This run uses the ASAP7 PDK with modified .lib files. The gates' delay, capacitance and power values were changed, so the results differ from those of the original ASAP7. The other PDK files (.lef, .gds, wire RC) are unchanged.

===== src/rtl/conv1_maxpool_pkg.sv =====
// -----------------------------------------------------------------------------
// conv1_maxpool_pkg
// Shared CNN geometry and width constants for the pooling stage that follows
// conv1. The 5x5 convolution over a 28x28 image leaves 24x24 valid samples.
// Pool layer 1 keeps the conv1 sample width by default.
// Also provides a small helper that sizes counters and addresses.
// -----------------------------------------------------------------------------
package conv1_maxpool_pkg;

    localparam int CNN_CONV1_OUT_ROWS = 24;
    localparam int CNN_CONV1_OUT_COLS = 24;
    localparam int CNN_CONV1_OUT_W    = 32;
    localparam int CNN_POOL1_OUT_W    = 32;

    // Index width needed to address 'depth' entries. Never returns less than
    // one bit, so that a depth of 1 still gives a legal vector.
    function automatic int idx_w(input int depth);
        return (depth > 1) ? $clog2(depth) : 1;
    endfunction

endpackage


===== src/rtl/conv1_maxpool_rowbuf.sv =====
// -----------------------------------------------------------------------------
// pool_rowbuf
// Holds one row of horizontal maxima for the 2x2 pooling window. Writes are
// synchronous and reads are combinational. One address serves both the write
// and the read, because a given cycle only writes (even row) or only reads
// (odd row).
//
// Ports:
//   clk, rst_n  clock and asynchronous active-low reset
//   wr_en       write strobe
//   addr        entry index (pooled column)
//   wr_data     horizontal max from the even row
//   rd_data     stored horizontal max for 'addr'
// -----------------------------------------------------------------------------
module pool_rowbuf #(
    parameter int DEPTH = 12,
    parameter int W     = 32,
    parameter int AW    = 4
) (
    input  logic          clk,
    input  logic          rst_n,
    input  logic          wr_en,
    input  logic [AW-1:0] addr,
    input  logic [W-1:0]  wr_data,
    output logic [W-1:0]  rd_data
);

    logic [W-1:0] mem [DEPTH];

    // NOTE: this storage array is reset only because a zeroed power-up state
    // is part of the block's defined behaviour. A plain buffer whose entries
    // are always written before they are read would normally skip the reset.
    always_ff @(posedge clk or negedge rst_n) begin
        if (!rst_n) begin
            for (int i = 0; i < DEPTH; i++) begin
                mem[i] <= '0;
            end
        end else if (wr_en) begin
            mem[addr] <= wr_data;
        end
    end

    assign rd_data = mem[addr];

endmodule


===== src/rtl/conv1_maxpool.sv =====
// -----------------------------------------------------------------------------
// conv1_maxpool
// Streaming 2x2, stride-2 max pooling of the conv1 output stream. A sample is
// accepted when pool_data_in_valid and img_in_en are both high. The position
// is tracked in raster order.
//   - Even columns load a hold register.
//   - Odd columns form the horizontal max.
//   - On even rows, that max goes into the row buffer.
//   - On odd rows, it is combined with the stored value and registered out.
//
// Ports:
//   clk, rst_n           clock and asynchronous active-low reset
//   img_in_en            frame enable; low returns the position to (0,0)
//   pool_data_in         conv1 sample (unsigned, MSB always 0)
//   pool_data_in_valid   sample qualifier, gaps allowed
//   pool_data_out        pooled sample, held until the next output
//   pool_data_out_valid  one-cycle qualifier per pooled sample
//   frame_done           pulses with the last pooled sample of a frame
//
// Build option:
//   POOL_SAT_EN  when defined, pooled values that exceed OUT_W bits saturate
//                to all ones. Otherwise the upper bits are truncated.
// -----------------------------------------------------------------------------
module conv1_maxpool
    import conv1_maxpool_pkg::*;
#(
    parameter int IN_W  = CNN_CONV1_OUT_W,
    parameter int OUT_W = CNN_POOL1_OUT_W,
    parameter int IMG_W = CNN_CONV1_OUT_COLS,
    parameter int IMG_H = CNN_CONV1_OUT_ROWS
) (
    input  logic             clk,
    input  logic             rst_n,
    input  logic             img_in_en,
    input  logic [IN_W-1:0]  pool_data_in,
    input  logic             pool_data_in_valid,
    output logic [OUT_W-1:0] pool_data_out,
    output logic             pool_data_out_valid,
    output logic             frame_done
);

    localparam int COL_W = idx_w(IMG_W);
    localparam int ROW_W = idx_w(IMG_H);
    localparam int AW    = idx_w(IMG_W / 2);

    localparam logic [COL_W-1:0] COL_LAST = COL_W'(IMG_W - 1);
    localparam logic [ROW_W-1:0] ROW_LAST = ROW_W'(IMG_H - 1);

    logic [COL_W-1:0] col;
    logic [ROW_W-1:0] row;
    logic [IN_W-1:0]  h;
    logic [IN_W-1:0]  hmax;
    logic [IN_W-1:0]  rb_rd;
    logic [IN_W-1:0]  pmax;
    logic [OUT_W-1:0] out_next;
    logic [AW-1:0]    rb_addr;
    logic             accept;
    logic             last_col;
    logic             last_row;
    logic             rb_wr;
    logic             emit;

    assign accept   = pool_data_in_valid & img_in_en;
    assign last_col = (col == COL_LAST);
    assign last_row = (row == ROW_LAST);

    // Samples are non-negative, so a plain unsigned compare gives the max.
    assign hmax = (pool_data_in > h) ? pool_data_in : h;
    assign pmax = (rb_rd > hmax) ? rb_rd : hmax;

    // Bit 0 of each counter tells whether the position is odd.
    assign rb_addr = AW'(col >> 1);
    assign rb_wr   = accept & ~row[0] & col[0];
    assign emit    = accept & row[0] & col[0];

    pool_rowbuf #(
        .DEPTH (IMG_W / 2),
        .W     (IN_W),
        .AW    (AW)
    ) u_rowbuf (
        .clk     (clk),
        .rst_n   (rst_n),
        .wr_en   (rb_wr),
        .addr    (rb_addr),
        .wr_data (hmax),
        .rd_data (rb_rd)
    );

    // NOTE: sequential state uses non-blocking assignments. Every flop then
    // samples the pre-edge values, whatever order the blocks are evaluated in.
    always_ff @(posedge clk or negedge rst_n) begin
        if (!rst_n) begin
            col <= '0;
            row <= '0;
            h   <= '0;
        end else if (!img_in_en) begin
            // An aborted frame restarts cleanly at (0,0). Stale row buffer
            // entries are rewritten by the even row before they are read.
            col <= '0;
            row <= '0;
            h   <= '0;
        end else if (pool_data_in_valid) begin
            if (!col[0]) begin
                h <= pool_data_in;
            end
            if (last_col) begin
                col <= '0;
                row <= last_row ? '0 : row + 1'b1;
            end else begin
                col <= col + 1'b1;
            end
        end
    end

`ifdef POOL_SAT_EN
    localparam logic [IN_W-1:0] OUT_MAX = IN_W'({OUT_W{1'b1}});
`endif

    // NOTE: the default assignment comes first, so every path through this
    // always_comb assigns out_next and no latch is inferred.
    always_comb begin
        out_next = pmax[OUT_W-1:0];
`ifdef POOL_SAT_EN
        if (pmax > OUT_MAX) begin
            out_next = '1;
        end
`endif
    end

    // Output register. The data holds between outputs; valid and frame_done
    // are single-cycle strobes.
    always_ff @(posedge clk or negedge rst_n) begin
        if (!rst_n) begin
            pool_data_out       <= '0;
            pool_data_out_valid <= 1'b0;
            frame_done          <= 1'b0;
        end else begin
            pool_data_out_valid <= emit;
            frame_done          <= emit & last_row & last_col;
            if (emit) begin
                pool_data_out <= out_next;
            end
        end
    end

endmodule

===== config.mk =====
export PLATFORM = asap7
export DESIGN_NAME = conv1_maxpool
export DESIGN_NICKNAME = d
export VERILOG_FILES = /design/src/rtl/conv1_maxpool_pkg.sv /design/src/rtl/conv1_maxpool_rowbuf.sv /design/src/rtl/conv1_maxpool.sv
export SDC_FILE = /design/constraint.sdc
export NUM_CORES = 1
export LEC_CHECK = 0
export ABC_AREA = 1
export BUFFER_PORTS_ARGS = -buffer_cell BUFx2_ASAP7_75t_R
export CORE_MARGIN = 1
export CORE_UTILIZATION = 63
export CORNER = TC
export DETAILED_ROUTE_END_ITERATION = 8
export PLACE_DENSITY = 0.82
export SLEW_MARGIN = 20
export SYNTH_ARGS = -nofsm -noshare
export SYNTH_HDL_FRONTEND = slang
export SYNTH_SLANG_ARGS = --single-unit
export TC_NLDM_LIB_FILES = /design/modified/asap7sc7p5t_AO_RVT_TT_nldm_211120.lib /design/modified/asap7sc7p5t_INVBUF_RVT_TT_nldm_220122.lib /design/modified/asap7sc7p5t_OA_RVT_TT_nldm_211120.lib /design/modified/asap7sc7p5t_SIMPLE_RVT_TT_nldm_211120.lib /design/modified/asap7sc7p5t_SEQ_RVT_TT_nldm_220123.lib
export TNS_END_PERCENT = 50

===== constraint.sdc =====
# times in ps, capacitances in fF
create_clock -name clk -period 1030 [get_ports clk]
set_input_delay 154.5 -clock clk [delete_from_list [all_inputs] [get_ports clk]]
set_output_delay 154.5 -clock clk [all_outputs]
set_load 5 [all_outputs]

===== asap7_excerpts/config.mk =====
# Some lines of asap7/config.mk
# A value set with ?= is a default, which the design's own settings replace.
export DONT_USE_CELLS          = *x1p*_ASAP7* *xp*_ASAP7*
export DONT_USE_CELLS          += SDF* ICG*
export PLACE_DENSITY ?= 0.60
export MIN_ROUTING_LAYER       ?= M2
export MIN_CLK_ROUTING_LAYER   ?= M4
export MAX_ROUTING_LAYER       ?= M7

===== asap7_excerpts/tech.lef =====
# Some lines of asap7/lef/asap7_tech_1x_201209.lef
LAYER M1
  TYPE ROUTING ;
  DIRECTION VERTICAL ;
  PITCH 0.036 ;
  WIDTH 0.018 ;
END M1
LAYER M2
  TYPE ROUTING ;
  DIRECTION HORIZONTAL ;
  WIDTH 0.018 ;
  PITCH 0.045 0.036 ;
END M2
LAYER M3
  TYPE ROUTING ;
  DIRECTION VERTICAL ;
  PITCH 0.036 ;
  WIDTH 0.018 ;
END M3
LAYER M4
  TYPE ROUTING ;
  DIRECTION HORIZONTAL ;
  PITCH 0.048 ;
  WIDTH 0.024 ;
END M4
LAYER M5
  TYPE ROUTING ;
  DIRECTION VERTICAL ;
  PITCH 0.048 ;
  WIDTH 0.024 ;
END M5
LAYER M6
  TYPE ROUTING ;
  DIRECTION HORIZONTAL ;
  PITCH 0.064 ;
  WIDTH 0.032 ;
END M6
LAYER M7
  TYPE ROUTING ;
  DIRECTION VERTICAL ;
  PITCH 0.064 ;
  WIDTH 0.032 ;
  TYPE ROUTING ;
  DIRECTION VERTICAL ;
END M7
# Some lines of asap7/lef/asap7sc7p5t_28_R_1x_220121a.lef
SITE asap7sc7p5t
  CLASS CORE ;
  SIZE 0.054 BY 0.270 ;
END asap7sc7p5t

===== asap7_excerpts/setRC.tcl =====
# Some lines of asap7/setRC.tcl
# Resistance in kohm and capacitance in fF, per um of wire. Final timing uses extracted values instead.
set_layer_rc -layer M2 -resistance 4.62311E-02 -capacitance 1.84542E-01
set_layer_rc -layer M3 -resistance 3.63251E-02 -capacitance 1.53955E-01
set_layer_rc -layer M4 -resistance 2.03083E-02 -capacitance 1.89434E-01
set_layer_rc -layer M5 -resistance 1.93005E-02 -capacitance 1.71593E-01
set_layer_rc -layer M6 -resistance 1.18619E-02 -capacitance 1.76146E-01
set_layer_rc -layer M7 -resistance 1.25311E-02 -capacitance 1.47030E-01
set_wire_rc -signal -resistance 3.23151E-02 -capacitance 1.73323E-01
set_wire_rc -clock -resistance 5.13971E-02 -capacitance 1.44549E-01

===== asap7_excerpts/modified/cells.lib =====
/* Modified .lib (not the original ASAP7 values) */
/* Excerpt of the modified library that the flow read. Cells: for some kinds of gate, the type with
   the most total area after synthesis of run 1. Some cells of the worst setup path after synthesis
   of run 1 are included. Delay tables are given for some arcs of that path, cut to the rows and
   columns near its slews and loads. Where several tables fit an arc's edges, the slowest sets its
   delay; tables that set no delay on this path are left out. The other tables are samples, cut to
   their first index points. All files have the units and conditions of the first. Everything else
   is left out. */
/* /design/modified/asap7sc7p5t_AO_RVT_TT_nldm_211120.lib (modified) */
library (asap7sc7p5t_AO_RVT_TT_nldm_211120) {
  delay_model : table_lookup;
  capacitive_load_unit (1,ff);
  leakage_power_unit : "1pW";
  time_unit : "1ps";
  voltage_unit : "1V";
  nom_voltage : 0.7;
  lu_table_template (delay_template_7x7_x1) {
    variable_1 : input_net_transition;
    variable_2 : total_output_net_capacitance;
  }
  cell (AO21x1_ASAP7_75t_R) {
    area : 0.08748;
    leakage_power () {
      value : 120.12;
    }
    pin (Y) {
      direction : output;
      function : "(A1 * A2) + (B)";
    }
    pin (A1) {
      direction : input;
      capacitance : 0.417019;
    }
    pin (A2) {
      direction : input;
      capacitance : 0.427515;
    }
    pin (B) {
      direction : input;
      capacitance : 0.428053;
    }
  }
  cell (AOI21x1_ASAP7_75t_R) {
    area : 0.11664;
    pin (Y) {
      direction : output;
      function : "(!A1 * !B) + (!A2 * !B)";
      timing () {
        related_pin : "B";
        timing_sense : negative_unate;
        timing_type : combinational;
        when : "(A1 * !A2)";
        cell_rise (delay_template_7x7_x1) {
          index_1 ("10, 20, 40");
          index_2 ("2.88, 5.76");
          values ( \
            "31.6383, 49.0211", \
            "36.5323, 53.9721", \
            "46.6347, 64.3335" \
          );
        }
      }
    }
    pin (A1) {
      direction : input;
      capacitance : 0.83439;
    }
    pin (A2) {
      direction : input;
      capacitance : 0.722467;
    }
    pin (B) {
      direction : input;
      capacitance : 0.850778;
    }
  }
}
/* /design/modified/asap7sc7p5t_INVBUF_RVT_TT_nldm_220122.lib (modified) */
library (asap7sc7p5t_INVBUF_RVT_TT_nldm_211120) {
  lu_table_template (delay_template_7x7_x1) {
    variable_1 : input_net_transition;
    variable_2 : total_output_net_capacitance;
  }
  power_lut_template (power_template_7x7_x1) {
    variable_1 : input_transition_time;
    variable_2 : total_output_net_capacitance;
  }
  cell (BUFx2_ASAP7_75t_R) {
    area : 0.0729;
    leakage_power () {
      value : 231.924;
    }
    pin (Y) {
      direction : output;
      function : "A";
      internal_power () {
        related_pin : "A";
        rise_power (power_template_7x7_x1) {
          index_1 ("5, 10");
          index_2 ("1.44, 2.88");
          values ( \
            "0.253738, 0.265872", \
            "0.248416, 0.259543" \
          );
        }
      }
    }
    pin (A) {
      direction : input;
      capacitance : 0.587707;
    }
  }
  cell (BUFx6f_ASAP7_75t_R) {
    area : 0.1458;
    pin (Y) {
      direction : output;
      function : "A";
      timing () {
        related_pin : "A";
        timing_sense : positive_unate;
        timing_type : combinational;
        cell_fall (delay_template_7x7_x1) {
          index_1 ("40, 80");
          index_2 ("5.76, 11.52");
          values ( \
            "54.7643, 61.9768", \
            "70.5096, 78.0232" \
          );
        }
      }
    }
    pin (A) {
      direction : input;
      capacitance : 1.32316;
    }
  }
  cell (INVx1_ASAP7_75t_R) {
    area : 0.04374;
    leakage_power () {
      value : 59.8558;
    }
    pin (Y) {
      direction : output;
      function : "!A";
      timing () {
        related_pin : "A";
        timing_sense : negative_unate;
        timing_type : combinational;
        cell_rise (delay_template_7x7_x1) {
          index_1 ("5, 10, 20, 40");
          index_2 ("0.72, 1.44, 2.88");
          values ( \
            "7.59787, 10.8254, 17.1331", \
            "9.5693, 12.7775, 19.0442", \
            "12.7525, 16.7955, 23.2811", \
            "17.2589, 22.7685, 31.0597" \
          );
        }
      }
    }
    pin (A) {
      direction : input;
      capacitance : 0.477345;
    }
  }
}
/* /design/modified/asap7sc7p5t_OA_RVT_TT_nldm_211120.lib (modified) */
library (asap7sc7p5t_OA_RVT_TT_nldm_211120) {
  lu_table_template (delay_template_7x7_x1) {
    variable_1 : input_net_transition;
    variable_2 : total_output_net_capacitance;
  }
  cell (OAI21x1_ASAP7_75t_R) {
    area : 0.11664;
    pin (Y) {
      direction : output;
      function : "(!A1 * !A2) + (!B)";
      timing () {
        related_pin : "B";
        timing_sense : negative_unate;
        timing_type : combinational;
        when : "(!A1 * A2)";
        cell_rise (delay_template_7x7_x1) {
          index_1 ("5, 10, 20");
          index_2 ("0.72, 1.44");
          values ( \
            "8.296, 10.4081", \
            "10.7196, 13.0078", \
            "14.1852, 17.3099" \
          );
        }
      }
    }
    pin (A1) {
      direction : input;
      capacitance : 0.934416;
    }
    pin (A2) {
      direction : input;
      capacitance : 0.800097;
    }
    pin (B) {
      direction : input;
      capacitance : 1.05058;
    }
  }
  cell (OAI22x1_ASAP7_75t_R) {
    area : 0.1458;
    leakage_power () {
      value : 193.538;
    }
    pin (Y) {
      direction : output;
      function : "(!A1 * !A2) + (!B1 * !B2)";
    }
    pin (A1) {
      direction : input;
      capacitance : 0.899027;
    }
    pin (A2) {
      direction : input;
      capacitance : 1.01489;
    }
    pin (B1) {
      direction : input;
      capacitance : 0.822148;
    }
    pin (B2) {
      direction : input;
      capacitance : 0.942304;
    }
  }
}
/* /design/modified/asap7sc7p5t_SIMPLE_RVT_TT_nldm_211120.lib (modified) */
library (asap7sc7p5t_SIMPLE_RVT_TT_nldm_211120) {
  lu_table_template (delay_template_7x7_x1) {
    variable_1 : input_net_transition;
    variable_2 : total_output_net_capacitance;
  }
  power_lut_template (power_template_7x7_x1) {
    variable_1 : input_transition_time;
    variable_2 : total_output_net_capacitance;
  }
  cell (AND2x2_ASAP7_75t_R) {
    area : 0.08748;
    leakage_power () {
      value : 256.134;
    }
    pin (Y) {
      direction : output;
      function : "(A * B)";
      timing () {
        related_pin : "A";
        timing_sense : positive_unate;
        timing_type : combinational;
        cell_rise (delay_template_7x7_x1) {
          index_1 ("5, 10");
          index_2 ("1.44, 2.88");
          values ( \
            "31.5908, 37.4161", \
            "33.56, 39.3677" \
          );
        }
      }
    }
    pin (A) {
      direction : input;
      capacitance : 0.372161;
    }
    pin (B) {
      direction : input;
      capacitance : 0.405268;
    }
  }
  cell (MAJx2_ASAP7_75t_R) {
    area : 0.13122;
    leakage_power () {
      value : 279.23;
    }
    pin (Y) {
      direction : output;
      function : "(A * B) + (A * C) + (B * C)";
      timing () {
        related_pin : "A";
        timing_sense : positive_unate;
        timing_type : combinational;
        cell_rise (delay_template_7x7_x1) {
          index_1 ("5, 10");
          index_2 ("1.44, 2.88");
          values ( \
            "29.4388, 34.6626", \
            "31.4427, 36.6561" \
          );
        }
      }
    }
    pin (A) {
      direction : input;
      capacitance : 0.60957;
    }
    pin (B) {
      direction : input;
      capacitance : 1.15026;
    }
    pin (C) {
      direction : input;
      capacitance : 0.97819;
    }
  }
  cell (NAND2x1_ASAP7_75t_R) {
    area : 0.08748;
    leakage_power () {
      value : 85.7614;
    }
    pin (Y) {
      direction : output;
      function : "(!A) + (!B)";
      timing () {
        related_pin : "A";
        timing_sense : negative_unate;
        timing_type : combinational;
        cell_rise (delay_template_7x7_x1) {
          index_1 ("20, 40");
          index_2 ("1.44, 2.88");
          values ( \
            "24.3809, 31.9645", \
            "32.9164, 41.7888" \
          );
        }
      }
    }
    pin (A) {
      direction : input;
      capacitance : 0.782245;
    }
    pin (B) {
      direction : input;
      capacitance : 0.782361;
    }
  }
  cell (NOR2x1_ASAP7_75t_R) {
    area : 0.08748;
    leakage_power () {
      value : 149.354;
    }
    pin (Y) {
      direction : output;
      function : "(!A * !B)";
      timing () {
        related_pin : "B";
        timing_sense : negative_unate;
        timing_type : combinational;
        cell_fall (delay_template_7x7_x1) {
          index_1 ("5, 10, 20, 40, 80");
          index_2 ("0.72, 1.44, 2.88, 5.76");
          values ( \
            "10.1893, 13.6094, 20.1471, 32.9852", \
            "12.4134, 15.8121, 22.5294, 35.3168", \
            "16.0045, 20.3227, 27.2178, 40.1396", \
            "20.9313, 26.8169, 35.8999, 49.8595", \
            "27.6581, 35.5659, 48.093, 66.7226" \
          );
        }
      }
      internal_power () {
        related_pin : "B";
        rise_power (power_template_7x7_x1) {
          index_1 ("5, 10");
          index_2 ("0.72, 1.44");
          values ( \
            "0.385457, 0.393011", \
            "0.373236, 0.38486" \
          );
        }
      }
    }
    pin (A) {
      direction : input;
      capacitance : 0.801088;
    }
    pin (B) {
      direction : input;
      capacitance : 0.813744;
    }
  }
  cell (OR3x1_ASAP7_75t_R) {
    area : 0.08748;
    leakage_power () {
      value : 89.8957;
    }
    pin (Y) {
      direction : output;
      function : "(A) + (B) + (C)";
      timing () {
        related_pin : "A";
        timing_sense : positive_unate;
        timing_type : combinational;
        cell_rise (delay_template_7x7_x1) {
          index_1 ("5, 10");
          index_2 ("0.72, 1.44");
          values ( \
            "21.9528, 27.0022", \
            "24.7177, 29.7576" \
          );
        }
      }
    }
    pin (A) {
      direction : input;
      capacitance : 0.473207;
    }
    pin (B) {
      direction : input;
      capacitance : 0.44245;
    }
    pin (C) {
      direction : input;
      capacitance : 0.442678;
    }
  }
  cell (TIEHIx1_ASAP7_75t_R) {
    area : 0.04374;
    leakage_power () {
      value : 0.815455;
    }
    pin (H) {
      direction : output;
      function : "1";
    }
  }
  cell (XOR2x2_ASAP7_75t_R) {
    area : 0.16038;
    leakage_power () {
      value : 241.688;
    }
    pin (Y) {
      direction : output;
      function : "(A * !B) + (!A * B)";
      timing () {
        related_pin : "A";
        timing_sense : positive_unate;
        timing_type : combinational;
        when : "!B";
        cell_rise (delay_template_7x7_x1) {
          index_1 ("5, 10, 20");
          index_2 ("1.44, 2.88, 5.76");
          values ( \
            "39.1955, 45.8428, 57.2353", \
            "41.248, 47.8909, 59.2832", \
            "45.0539, 51.6658, 63.0184" \
          );
        }
      }
    }
    pin (A) {
      direction : input;
      capacitance : 0.810337;
    }
    pin (B) {
      direction : input;
      capacitance : 0.855387;
    }
  }
}
/* /design/modified/asap7sc7p5t_SEQ_RVT_TT_nldm_220123.lib (modified) */
library (asap7sc7p5t_SEQ_RVT_TT_nldm_220123) {
  lu_table_template (delay_template_7x7) {
    variable_1 : input_net_transition;
    variable_2 : total_output_net_capacitance;
  }
  power_lut_template (passive_power_template_7x1) {
    variable_1 : input_transition_time;
  }
  cell (DFFASRHQNx1_ASAP7_75t_R) {
    area : 0.37908;
    leakage_power () {
      value : 259.7;
    }
    pin (QN) {
      direction : output;
      function : "IQN";
      timing () {
        related_pin : "CLK";
        timing_sense : non_unate;
        timing_type : rising_edge;
        cell_rise (delay_template_7x7) {
          index_1 ("5, 10, 20");
          index_2 ("0.72, 1.44");
          values ( \
            "65.6461, 72.2849", \
            "67.8537, 74.4904", \
            "72.1486, 78.8074" \
          );
        }
      }
    }
    pin (CLK) {
      direction : input;
      capacitance : 0.361061;
      internal_power () {
        when : "(!D * !RESETN * !SETN * !QN)";
        rise_power (passive_power_template_7x1) {
          index_1 ("5, 10");
          values ( \
            "0.491306, 0.485959" \
          );
        }
      }
    }
    pin (D) {
      direction : input;
      capacitance : 0.43811;
    }
    pin (RESETN) {
      direction : input;
      capacitance : 0.577036;
    }
    pin (SETN) {
      direction : input;
      capacitance : 0.841971;
    }
    ff (IQN,IQNN) {
      clear : "!SETN";
      clocked_on : "CLK";
      next_state : "!D";
      preset : "!RESETN";
    }
  }
}

The following results are with the modified .lib, not the original.
# Cells and area after synthesis of run 1, for the excerpt's cell types
# synth_cells_by_type
cell	n	area_um2
DFFASRHQNx1	460	174.377
NOR2x1	556	48.639
BUFx2	589	42.938
AO21x1	395	34.555
OAI22x1	124	18.079
NAND2x1	202	17.671
OAI21x1	106	12.364
INVx1	274	11.985
AOI21x1	57	6.648
AND2x2	17	1.487
OR3x1	17	1.487
BUFx6f	4	0.583
XOR2x2	3	0.481
MAJx2	1	0.131
TIEHIx1	1	0.044
other types (21)	298	39.730
total	3104	411.200

# Cell delays on the worst setup path before layout of run 1
# No wires, ideal clock.
# synth_launch
path_kind	input-to-reg
input_arrival_ps	154.5
# synth_path_arcs
cell	arc	edges	input_transition_ps	load_fF	cell_delay_ps
INVx1	A->Y	fall->rise	0.0	1.78	10.4
NAND2x1	B->Y	rise->fall	19.1	1.41	16.6
OAI21x1	B->Y	fall->rise	19.2	0.81	14.3
NOR2x1	B->Y	rise->fall	30.6	1.48	23.9
NAND2x1	A->Y	fall->rise	25.4	1.71	28.1
NOR2x1	A->Y	rise->fall	32.3	1.46	27.3
NAND2x2	A->Y	fall->rise	28.1	2.26	25.8
INVx1	A->Y	rise->fall	27.3	1.46	16.6
NAND2x2	A->Y	fall->rise	18.0	2.81	23.2
OAI21x1	B->Y	rise->fall	26.9	7.10	47.6
BUFx6f	A->Y	fall->fall	70.6	7.87	69.5
NAND2x1	B->Y	fall->rise	29.4	1.05	22.4
OAI21x1	B->Y	rise->fall	24.4	4.24	34.7
OAI21x1	A2->Y	fall->rise	47.7	1.55	32.5
NOR2x1	A->Y	rise->fall	38.7	0.48	22.7
INVx1	A->Y	fall->rise	21.6	0.81	13.7
NOR2x1	B->Y	rise->fall	15.1	2.29	22.1
NAND2x2	A->Y	fall->rise	31.4	2.58	28.2
NOR2x2	B->Y	rise->fall	30.0	2.36	21.9
INVx1	A->Y	fall->rise	24.5	1.49	18.4
NOR2x2	A->Y	rise->fall	21.4	3.60	24.7
AOI21x1	B->Y	fall->rise	27.2	4.77	51.7
BUFx6f	A->Y	rise->rise	76.6	8.00	65.2
OAI21x1	A2->Y	rise->fall	33.3	0.80	18.9
OAI21x1	A2->Y	fall->rise	30.4	0.44	20.7
# synth_path_end
t_arrival_ps	855.5
t_required_ps	997.1
path_slack_ps	141.5

The following results are with the modified .lib, not the original.
==> metrics.cfg, run 1 <==
[sta]
fin_skew_ps = 20.1
hold_ws_ps = 7.47
hold_violations = 0
tightest_slew_ps = 253
setup_viol = 0
rsz0062_at_grt = no
max_clock_freq_ghz = 1.02
period_share_pct = 95.6
drv_slew = 0
relSlewSlack_pct = 20.9
tns_ps = 0
fin_crit_ps = 985
layout_setup_ws_ps = 45.1

[worst_setup_path]
end_kind = flop
cp_max_fo = 39
cp-start-kind = flop
arrival_ps = 1145
required_ps = 1190
worstSetupPathType = flop to flop

[placed_design]
dp_slack_ps = 61.6
io_buffers = 69
dpl_cell_area_um2 = 406
dp_hpwl_mm = 5.56
gp_congestion = 0.593

[clock_tree]
clock_sinks = 460
clock_path_buffers = 3
cts-htree-levels = 1
cts.clk_slew.worst_paths_ps = 33
cts_tree = done
cts_inserted_buffers = 22
clk_latency_ps = 197
clockRootBuffer = BUFx8

[grt]
grt_overflow_total = 0
grt_max_degree = 102
grt_pass1_wl_mm = 13.1
grt_pass1_vias = 24100
grtUsageTotal_pct = 13.2

[floorplanning]
initial_core_util_pct = 63.6
die_w_um = 27.5
io_pins = 70
die_h_um = 27.5
design.die.area_um2 = 759
num_rows = 94
coreArea_um2 = 647

[min_path]
hold_class = input port to flop

[logic_synthesis]
syn-cell-area_um2 = 411
synth_cells = 3104
avgSynthCellArea_um2 = 0.132
yosys_warnings = 1
ys_seq_area_share_pct = 42.4
yosysUniqueCellTypes = 36
ys_ff_latch = 460

[layout]
insertedDiodeCount = 0
drive_above_1_share_pct = 11.4
fin_area_um2 = 418
synthToLayoutAreaGrowth_pct = 1.59
regArea_um2 = 174
multi_input_area_um2 = 180
final_common_cell = NOR2x1
nets = 3179
final_cell_mix = 556 x NOR2x1, 460 x DFFASRHQNx1, 460 x TIEHIx1
fillers = 3097

[routing]
dr_wl_m3_mm = 4.40
drt_first_pass_iters = 4
routed_wl_mm = 8.43
dr.first_iter.drc_count = 728
wl_per_cell_um = 2.48
drt-vias-per-instance = 7.69
via_count = 26100
drc_errors = 0
ant_nets = 0
wl_m4_mm = 1.17
wl_m2_mm = 2.65

[power]
p_leak_nw = 377
power.density_nw_per_um2 = 3980
irDropWorstVdd_v = 0.00200

[status]
status = finished clean

[job]
max_cap_viol_count = 0

[worst paths after layout]
| path | startpoint | end | slack, ps | cells after the start |
|---|---|---|---|---|
| worst min-delay path | pool_data_in[27] | h[27]$_DFFE_PN0P_ | 7 | 2 |
| max in group asynchronous | rst_n | u_rowbuf.mem[214]$_DFFE_PN0P_ | 628 | 5 |
| worst min register to register | pool_data_out[31]$_DFFE_PN0P_ | pool_data_out[31]$_DFFE_PN0P_ | 77 | 1 |
| worst max register to register | col[1]$_DFFE_PN0P_ | pool_data_out[10]$_DFFE_PN0P_ | 45 | 21 |
| worst max-delay path | col[1]$_DFFE_PN0P_ | pool_data_out[10]$_DFFE_PN0P_ | 45 | 21 |
| min in group asynchronous | rst_n | h[10]$_DFFE_PN0P_ | 27 | 2 |
[report_power, final]
| group | internal (W) | total, W | leakage, nW | switching, W |
|---|---|---|---|---|
| clock | 0.000232 | 0.000394 | 21.2 | 0.000162 |
| sequential | 0.000870 | 0.000893 | 80.4 | 0.0000226 |
| combinational | 0.000182 | 0.000378 | 276 | 0.000195 |
[area by class of cell]
class / instances / area share, %
tap: 236 / 1.65
multi-input combinational: 1757 / 43.0
clock buffer: 27 / 1.77
inverter: 277 / 2.93
timing repair buffer: 165 / 3.72
tie: 460 / 4.82
sequential: 460 / 41.7
clock inverter: 12 / 0.366
[state kept, by name (all words and copies together), names as in the netlist]
register,cells
frame_done,1
u_rowbuf.mem,384
col,5
row,5
pool_data_out_valid,1
pool_data_out,32
h,32
[kinds of logic (layout without fill, tap and decap cells)]
logic type | Yosys count | count (layout) | share of synthesized area [%]
adders and majority gates | 1 | 1 | 0.0319
buffers and inverters | 886 | 481 | 13.9
DFF | 460 | 460 | 42.4
other | 1 | 460 | 0.0106
and+or+nand+nor | 899 | 899 | 20.7
AOI/OAI and AO/OA | 852 | 852 | 22.7
xor gates and xnor gates | 5 | 5 | 0.195
[Yosys cell counts]
cell type | instances | share of area [%]
OR5x1 | 3 | 0.085
OR3x1 | 17 | 0.36
NOR3x1 | 41 | 1.6
BUFx2 | 589 | 10
XOR2x2 | 3 | 0.12
TIEHIx1 | 1 | 0.011
OA22x2 | 25 | 0.89
NOR2x2 | 3 | 0.11
OR2x2 | 2 | 0.043
DFFASRHQNx1 | 460 | 42
BUFx3 | 15 | 0.32
NAND3x1 | 41 | 1.6
AO22x1 | 48 | 1.5
INVx2 | 3 | 0.043
OA211x2 | 8 | 0.23
OA21x2 | 74 | 1.8
BUFx4f | 1 | 0.028
XNOR2x2 | 2 | 0.078
AND5x1 | 2 | 0.057
BUFx6f | 4 | 0.14
INVx1 | 274 | 2.9
AOI221x1 | 1 | 0.050
NAND2x1 | 202 | 4.3
OAI21x1 | 106 | 3.0
AND3x1 | 7 | 0.15
NOR2x1 | 556 | 12
AO21x1 | 395 | 8.4
AND4x1 | 2 | 0.050
AND2x2 | 17 | 0.36
NAND2x2 | 5 | 0.18
OA221x2 | 13 | 0.74
AOI21x1 | 57 | 1.6
AO221x1 | 1 | 0.035
OR4x1 | 1 | 0.025
OAI22x1 | 124 | 4.4
MAJx2 | 1 | 0.032
[layer usage]
layer | global-route usage [%] | vias up | share of wire, %
M3 | 28.7 | 2119 | 52
M1 | - | 9271 | -
M7 | 0.00734 | - | 0
M6 | 0.0326 | 0 | 0.024
M5 | 2.01 | 2 | 2.4
M2 | 31.5 | 14600 | 31
M4 | 2.22 | 147 | 14
[critical path, cell delays in order (launching register included)]
cell and delay [ps]:
DFFASRHQNx1 119, INVx1 45, NOR2x1 41, INVx3 85, BUFx3 99, OAI22x1 30, AOI221x1 36, NOR2x1 27
NOR3x1 44, INVx1 27, NOR2x1 26, NOR2x1 19, NAND2x1 25, NOR2x1 36, NAND2x1 34, NOR2x2 29
INVx1 20, NOR2x2 22, AOI21x1 38, BUFx6f 66, OAI21x1 24, OAI21x1 25
[stage by stage]
| stage | cells | total power (W) | util (%) |
|---|---|---|---|
| after floorplan | 3563 | 0.00128 | - |
| after global placement | 3328 | 0.00129 | 62.7 |
| after detailed placement | 3330 | 0.00129 | 62.8 |
| after CTS | 3381 | 0.00166 | 64.3 |
| after global routing | 3394 | 0.00170 | 64.6 |
| final | 3394 | 0.00166 | 64.6 |
[timing repair]
action                    4_1_cts  5_1_grt
setup buffers                   0        0
hold endpoints to repair       57        9
hold buffers                   12        9
resized for setup               0        0
No activity file was read; power rests on OpenSTA's default activity.
==> run 2, diff against run 1 <==
CORE_MARGIN = 0.5   (was 1)
PLACE_DENSITY = 0.78   (was 0.82)
The following results are with the modified .lib, not the original.
==> metrics.cfg, run 2 (same netlist as run 1, synthesis figures left out) <==
[routing]
ant_nets = 0  ; unchanged
wl_per_cell_um = 2.48  ; about the same
via_count = 26000  ; -0.31%
dr_wl_m3_mm = 4.41  ; +0.11%
wl_m4_mm = 1.10  ; -6.1%
drt_first_pass_iters = 5  ; +1
wl_m2_mm = 2.74  ; +3.5%
dr.first_iter.drc_count = 599  ; -18%
routed_wl_mm = 8.43  ; about the same
drt-vias-per-instance = 7.66  ; -0.31%
drc_errors = 0  ; unchanged

[layout]
synthToLayoutAreaGrowth_pct = 1.73
drive_above_1_share_pct = 11.4  ; +0.032 points
final_common_cell = NOR2x1
reg_top3 = u_rowbuf.mem (384), h (32), pool_data_out (32)
regMostFlops = u_rowbuf.mem
insertedDiodeCount = 0  ; unchanged
finish.utilization_pct = 64.7  ; +0.090 points
stdcell_count = 3394  ; unchanged
fillers = 3191  ; +3.0%
largest_reg_flops = 384  ; unchanged
nets = 3179  ; unchanged
final_cell_mix = 556 x NOR2x1, 460 x DFFASRHQNx1, 460 x TIEHIx1

[floorplanning]
num_rows = 94  ; unchanged
initial_core_util_pct = 63.6  ; unchanged
die_w_um = 26.5  ; -3.6%
coreArea_um2 = 647  ; unchanged
io_pins = 70  ; unchanged
die_h_um = 26.5  ; -3.6%
design.die.area_um2 = 705  ; -7.1%

[sta]
fin_skew_ps = 21.7  ; +1.55 ps
layout_setup_ws_ps = 59.5  ; +14.4 ps
hold_violations = 0  ; unchanged
tightest_slew_ps = 232  ; -20.8 ps
period_share_pct = 94.2  ; -1.4 points
fin_crit_ps = 970  ; -14.4 ps
drv_slew = 0  ; unchanged
max_clock_freq_ghz = 1.03  ; +1.5%
rsz0062_at_grt = no
relSlewSlack_pct = 27.4  ; +6.5 points
setup_viol = 0  ; unchanged
tns_ps = 0  ; unchanged

[worst_setup_path]
timing.rr.start = col[2]$_DFFE_PN0P_
cp-start-kind = flop
required_ps = 1188  ; -2 ps
arrival_ps = 1129  ; -17 ps
r2r-end = pool_data_out[11]$_DFFE_PN0P_
rr_worst_depth = 21  ; unchanged
end_kind = flop
worstSetupPathType = flop to flop
r2r_setup_slack_ps = 60  ; +14 ps
crit_slowest_cell = DFFASRHQNx1
cp_max_fo = 40  ; +2.6%
crit_chain = INVx1, NOR2x1, INVx3, BUFx6f, OAI22x1, OA21x2, OR3x1, INVx1, AOI21x1, NOR2x1, INVx1, NOR2x1, INVx1, NOR2x1, NAND2x1, NOR2x2, INVx1, NOR2x2, BUFx6f, NOR3x1, OAI21x1
cpMostUsedCell = INVx1
cpPeakStageDelay_ps = 118  ; about the same

[clock_tree]
clock_path_buffers = 3  ; unchanged
postCtsSetupRepairBufs = 0  ; unchanged
cts.clk_slew.worst_paths_ps = 32  ; about the same
clk_latency_ps = 196  ; about the same
clock_sinks = 460  ; unchanged
clockRootBuffer = BUFx8
cts_tree = done
cts_inserted_buffers = 22  ; unchanged
cts-htree-levels = 1  ; unchanged

[placed_design]
dp_slack_ps = 61.0  ; -0.540 ps
gp_congestion = 0.597  ; +0.76%
dp_hpwl_mm = 5.55  ; about the same
place_inst = 3331  ; +0.030%
io_buffers = 69  ; unchanged

[min_path]
min_from = pool_data_in[14]
hold_depth = 2  ; unchanged
hold_class = input port to flop
holdPathEnd = h[14]$_DFFE_PN0P_

[power]
p_leak_nw = 382  ; +1.3%
irDropWorstVdd_v = 0.00229  ; +15%
power.density_nw_per_um2 = 4040  ; +1.3%

[status]
status = finished clean

[grt]
grt_max_degree = 94  ; -7.8%
grt_pass1_wl_mm = 13.1  ; +0.24%
grt_pass1_vias = 24200  ; +0.095%
grt_overflow_total = 0  ; unchanged
grtUsageTotal_pct = 14.4  ; +1.2 points

[job]
max_cap_viol_count = 0  ; unchanged

==> run 2: changes by cell type in the layout (fill, tap and decap cells not counted), sizes merged <==
cell     previous run  this run
CKINVDC             2         1
BUF               192       195
INV               287       285
==> run 2: layout make-up <==
type	count	area (um^2)	share of cell area, %
clock buffer	30	8.37	2.00
clock inverter	9	1.02	0.244
inverter	277	12.2	2.92
multi-input combinational	1757	180	42.9
sequential	460	174	41.7
tap	236	6.88	1.65
tie	460	20.1	4.81
timing repair buffer	165	15.7	3.74
==> run 2: worst max path at each step <==
stage | startpoint | to | slack, ps
after floorplan | pool_data_in[23] | pool_data_out[10]$_DFFE_PN0P_ | 142
after global placement | pool_data_in[30] | pool_data_out[30]$_DFFE_PN0P_ | 83
after detailed placement | pool_data_in[30] | pool_data_out[25]$_DFFE_PN0P_ | 61
after CTS | col[2]$_DFFE_PN0P_ | pool_data_out[11]$_DFFE_PN0P_ | 76
after global routing | col[1]$_DFFE_PN0P_ | pool_data_out[11]$_DFFE_PN0P_ | 26
final | col[2]$_DFFE_PN0P_ | pool_data_out[11]$_DFFE_PN0P_ | 60
==> run 2: metal layers <==
layer,up-vias,share of wire [%],track usage [%]
M2,14700,33,35.3
M3,1959,52,31.3
M1,9271,-,-
M5,0,2.1,1.91
M7,-,0,0
M4,121,13,2.07
M6,0,0,0
==> run 2: where the power goes <==
part / leakage [nW] / switching (W) / internal, W / total [W]
Clock: 23.4 / 0.000162 / 0.000257 / 0.000419
Sequential: 80.4 / 0.0000223 / 0.000870 / 0.000892
Combinational: 279 / 0.000196 / 0.000181 / 0.000377
Total: 382 / 0.000381 / 0.00131 / 0.00169
==> run 2: worst max-delay path: cells and delay by family, from the launching register on <==
kind / cells / cell delay (ps)
and+or+nand+nor: 9 / 284
AOI/OAI and AO/OA: 4 / 128
buffers and inverters: 8 / 376
DFF: 1 / 118
==> run 2: timing repair <==
action / 4_1_cts / 5_1_grt
endpoints found under the hold margin: 81 / 0
gates resized for setup: 0 / 0
hold buffers: 20 / 0
==> run 2: per-stage QoR <==
stage	area, um^2	power (W)	hold slack [ps]
after floorplan	431	0.00128	69.9
after global routing	418	0.00172	0.100
after CTS	418	0.00169	0.444
after detailed placement	407	0.00129	74.5
final	418	0.00169	8.35
after global placement	406	0.00129	72.9
==> run 3, diff against run 2 <==
CORE_MARGIN = 2   (was 0.5)
The following results are with the modified .lib, not the original.
==> metrics.cfg, run 3 (same netlist as run 1, synthesis figures left out) <==
[placed_design]
dp_hpwl_mm = 5.63  ; +1.4%
io_buffers = 69  ; unchanged
gp_congestion = 0.581  ; -2.7%

[job]
max_cap_viol_count = 0  ; unchanged

[floorplanning]
num_rows = 94  ; unchanged
initial_core_util_pct = 63.6  ; unchanged
die_w_um = 29.5  ; +11%
die_h_um = 29.5  ; +11%
io_pins = 70  ; unchanged
design.die.area_um2 = 873  ; +24%
coreArea_um2 = 647  ; unchanged

[clock_tree]
cts_inserted_buffers = 22  ; unchanged
cts.clk_slew.worst_paths_ps = 32  ; about the same
clk_latency_ps = 195  ; about the same
clock_path_buffers = 3  ; unchanged
clockRootBuffer = BUFx8
cts_tree = done
cts-htree-levels = 1  ; unchanged
clock_sinks = 460  ; unchanged

[layout]
synthToLayoutAreaGrowth_pct = 1.42
insertedDiodeCount = 0  ; unchanged
nets = 3170  ; -0.28%
largest_reg_flops = 384  ; unchanged
finish.utilization_pct = 64.5  ; -0.20 points
reg_top3 = u_rowbuf.mem (384), h (32), pool_data_out (32)
regMostFlops = u_rowbuf.mem
final_cell_mix = 556 x NOR2x1, 460 x DFFASRHQNx1, 460 x TIEHIx1
drive_above_1_share_pct = 11.2  ; -0.26 points
final_common_cell = NOR2x1

[grt]
grt_pass1_wl_mm = 13.1  ; -0.43%
grt_use_m4_pct = 1.85  ; -0.21 points
grt_pass1_vias = 24000  ; -0.56%
gr-usage-m3_pct = 25.4  ; -5.9 points
use_m2_pct = 27.1  ; -8.1 points
grtUsageTotal_pct = 11.5  ; -3.0 points
grt_overflow_total = 0  ; unchanged
grt_max_degree = 93  ; -1.1%
grt_most_used_layer = M2

[worst_setup_path]
timing.rr.start = col[2]$_DFFE_PN0P_
arrival_ps = 1125  ; -4 ps
cp-start-kind = flop
required_ps = 1187  ; about the same
cp_max_fo = 41  ; +2.5%
worstSetupPathType = flop to flop
r2r_setup_slack_ps = 63  ; +3 ps
rr_worst_depth = 20  ; -4.8%
r2r-end = pool_data_out[15]$_DFFE_PN0P_
end_kind = flop

[sta]
tns_ps = 0  ; unchanged
setup_viol = 0  ; unchanged
hold_violations = 0  ; unchanged
hold_ws_ps = 7.65  ; -0.697 ps
fin_crit_ps = 967  ; -3.23 ps
drv_slew = 0  ; unchanged
tightest_slew_ps = 251  ; +18.5 ps
fin_skew_ps = 19.4  ; -2.24 ps
period_share_pct = 93.9  ; -0.31 points
rsz0062_at_grt = no
relSlewSlack_pct = 21.6  ; -5.8 points
max_clock_freq_ghz = 1.03  ; +0.33%

[routing]
routed_wl_mm = 8.44  ; +0.13%
drt-vias-per-instance = 7.64  ; -0.31%
drt_first_pass_iters = 6  ; +1
wl_per_cell_um = 2.49  ; +0.37%
via_count = 25900  ; -0.55%
drc_errors = 0  ; unchanged
dr.first_iter.drc_count = 832  ; +39%
ant_nets = 0  ; unchanged

[min_path]
hold_depth = 2  ; unchanged
hold_class = input port to flop
holdPathEnd = h[7]$_DFFE_PN0P_
min_from = pool_data_in[7]

[power]
irDropWorstVdd_v = 0.00194  ; -15%
power.density_nw_per_um2 = 4000  ; -0.83%
p_leak_nw = 379  ; -1.0%

[status]
status = finished clean

-- run 3: metrics by stage --
stage | power, W | area, um^2 | setup WS [ps] | cells
floorplan | 0.00128 | 431 | 142 | 3563
global placement | 0.00129 | 406 | 41.8 | 3325
detailed placement | 0.00129 | 407 | 26.2 | 3333
CTS | 0.00167 | 417 | 65.3 | 3384
global route | 0.00170 | 417 | 22.0 | 3386
finish | 0.00167 | 417 | 62.8 | 3386
-- run 3: metal layers --
metal / share of wire [%] / wire length, um / vias to the layer above
M2: 32 / 2720 / 14500
M7: 0 / 0 / -
M6: 0 / 0 / 0
M5: 1.8 / 150 / 0
M3: 53 / 4450 / 2029
M4: 13 / 1110 / 122
M1: - / - / 9254
-- run 3: area by class of cell --
cell class	instances	area [um^2]
inverters	277	12.2
clock inverters	8	1.06
clock buffers	32	7.99
tie cells	460	20.1
flip-flops and latches	460	174
well taps	236	6.88
multi-input cells	1757	180
repair buffers	156	14.7
fillers	3226	230
-- run 3: timing repair --
item | CTS | global route
setup buffers | 0 | 0
gates resized for setup | 0 | 0
hold buffers | 11 | 0
hold endpoints to repair | 56 | 0
-- run 3: critical path, cell delays in order (launching register included) --
cell         delay, ps
DFFASRHQNx1        117
NOR2x1              48
INVx3               59
BUFx6f             117
OA22x2              59
OA211x2             52
NOR2x1              17
INVx1               14
AND2x2              38
AOI21x1             30
NOR2x1              27
NAND2x1             24
NOR2x1              27
NAND2x2             34
INVx1               15
NAND2x1             24
NOR2x2              22
AOI21x1             37
BUFx6f              64
OAI21x1             24
OAI21x1             28
-- run 3: how the worst max path moves through the flow --
stage | startpoint | endpoint | slack (ps)
finish | col[2]$_DFFE_PN0P_ | pool_data_out[15]$_DFFE_PN0P_ | 63
CTS | col[1]$_DFFE_PN0P_ | pool_data_out[15]$_DFFE_PN0P_ | 65
global route | col[1]$_DFFE_PN0P_ | pool_data_out[12]$_DFFE_PN0P_ | 22
detailed placement | pool_data_in[30] | pool_data_out[15]$_DFFE_PN0P_ | 26
floorplan | pool_data_in[23] | pool_data_out[10]$_DFFE_PN0P_ | 142
global placement | pool_data_in[30] | pool_data_out[12]$_DFFE_PN0P_ | 42
-- run 3: power by group --
part           switching [W]  leakage (nW)  internal, W
Clock               0.000160          21.7     0.000241
Combinational       0.000196           276     0.000180
Sequential         0.0000222          80.4     0.000870
Total               0.000378           379      0.00129
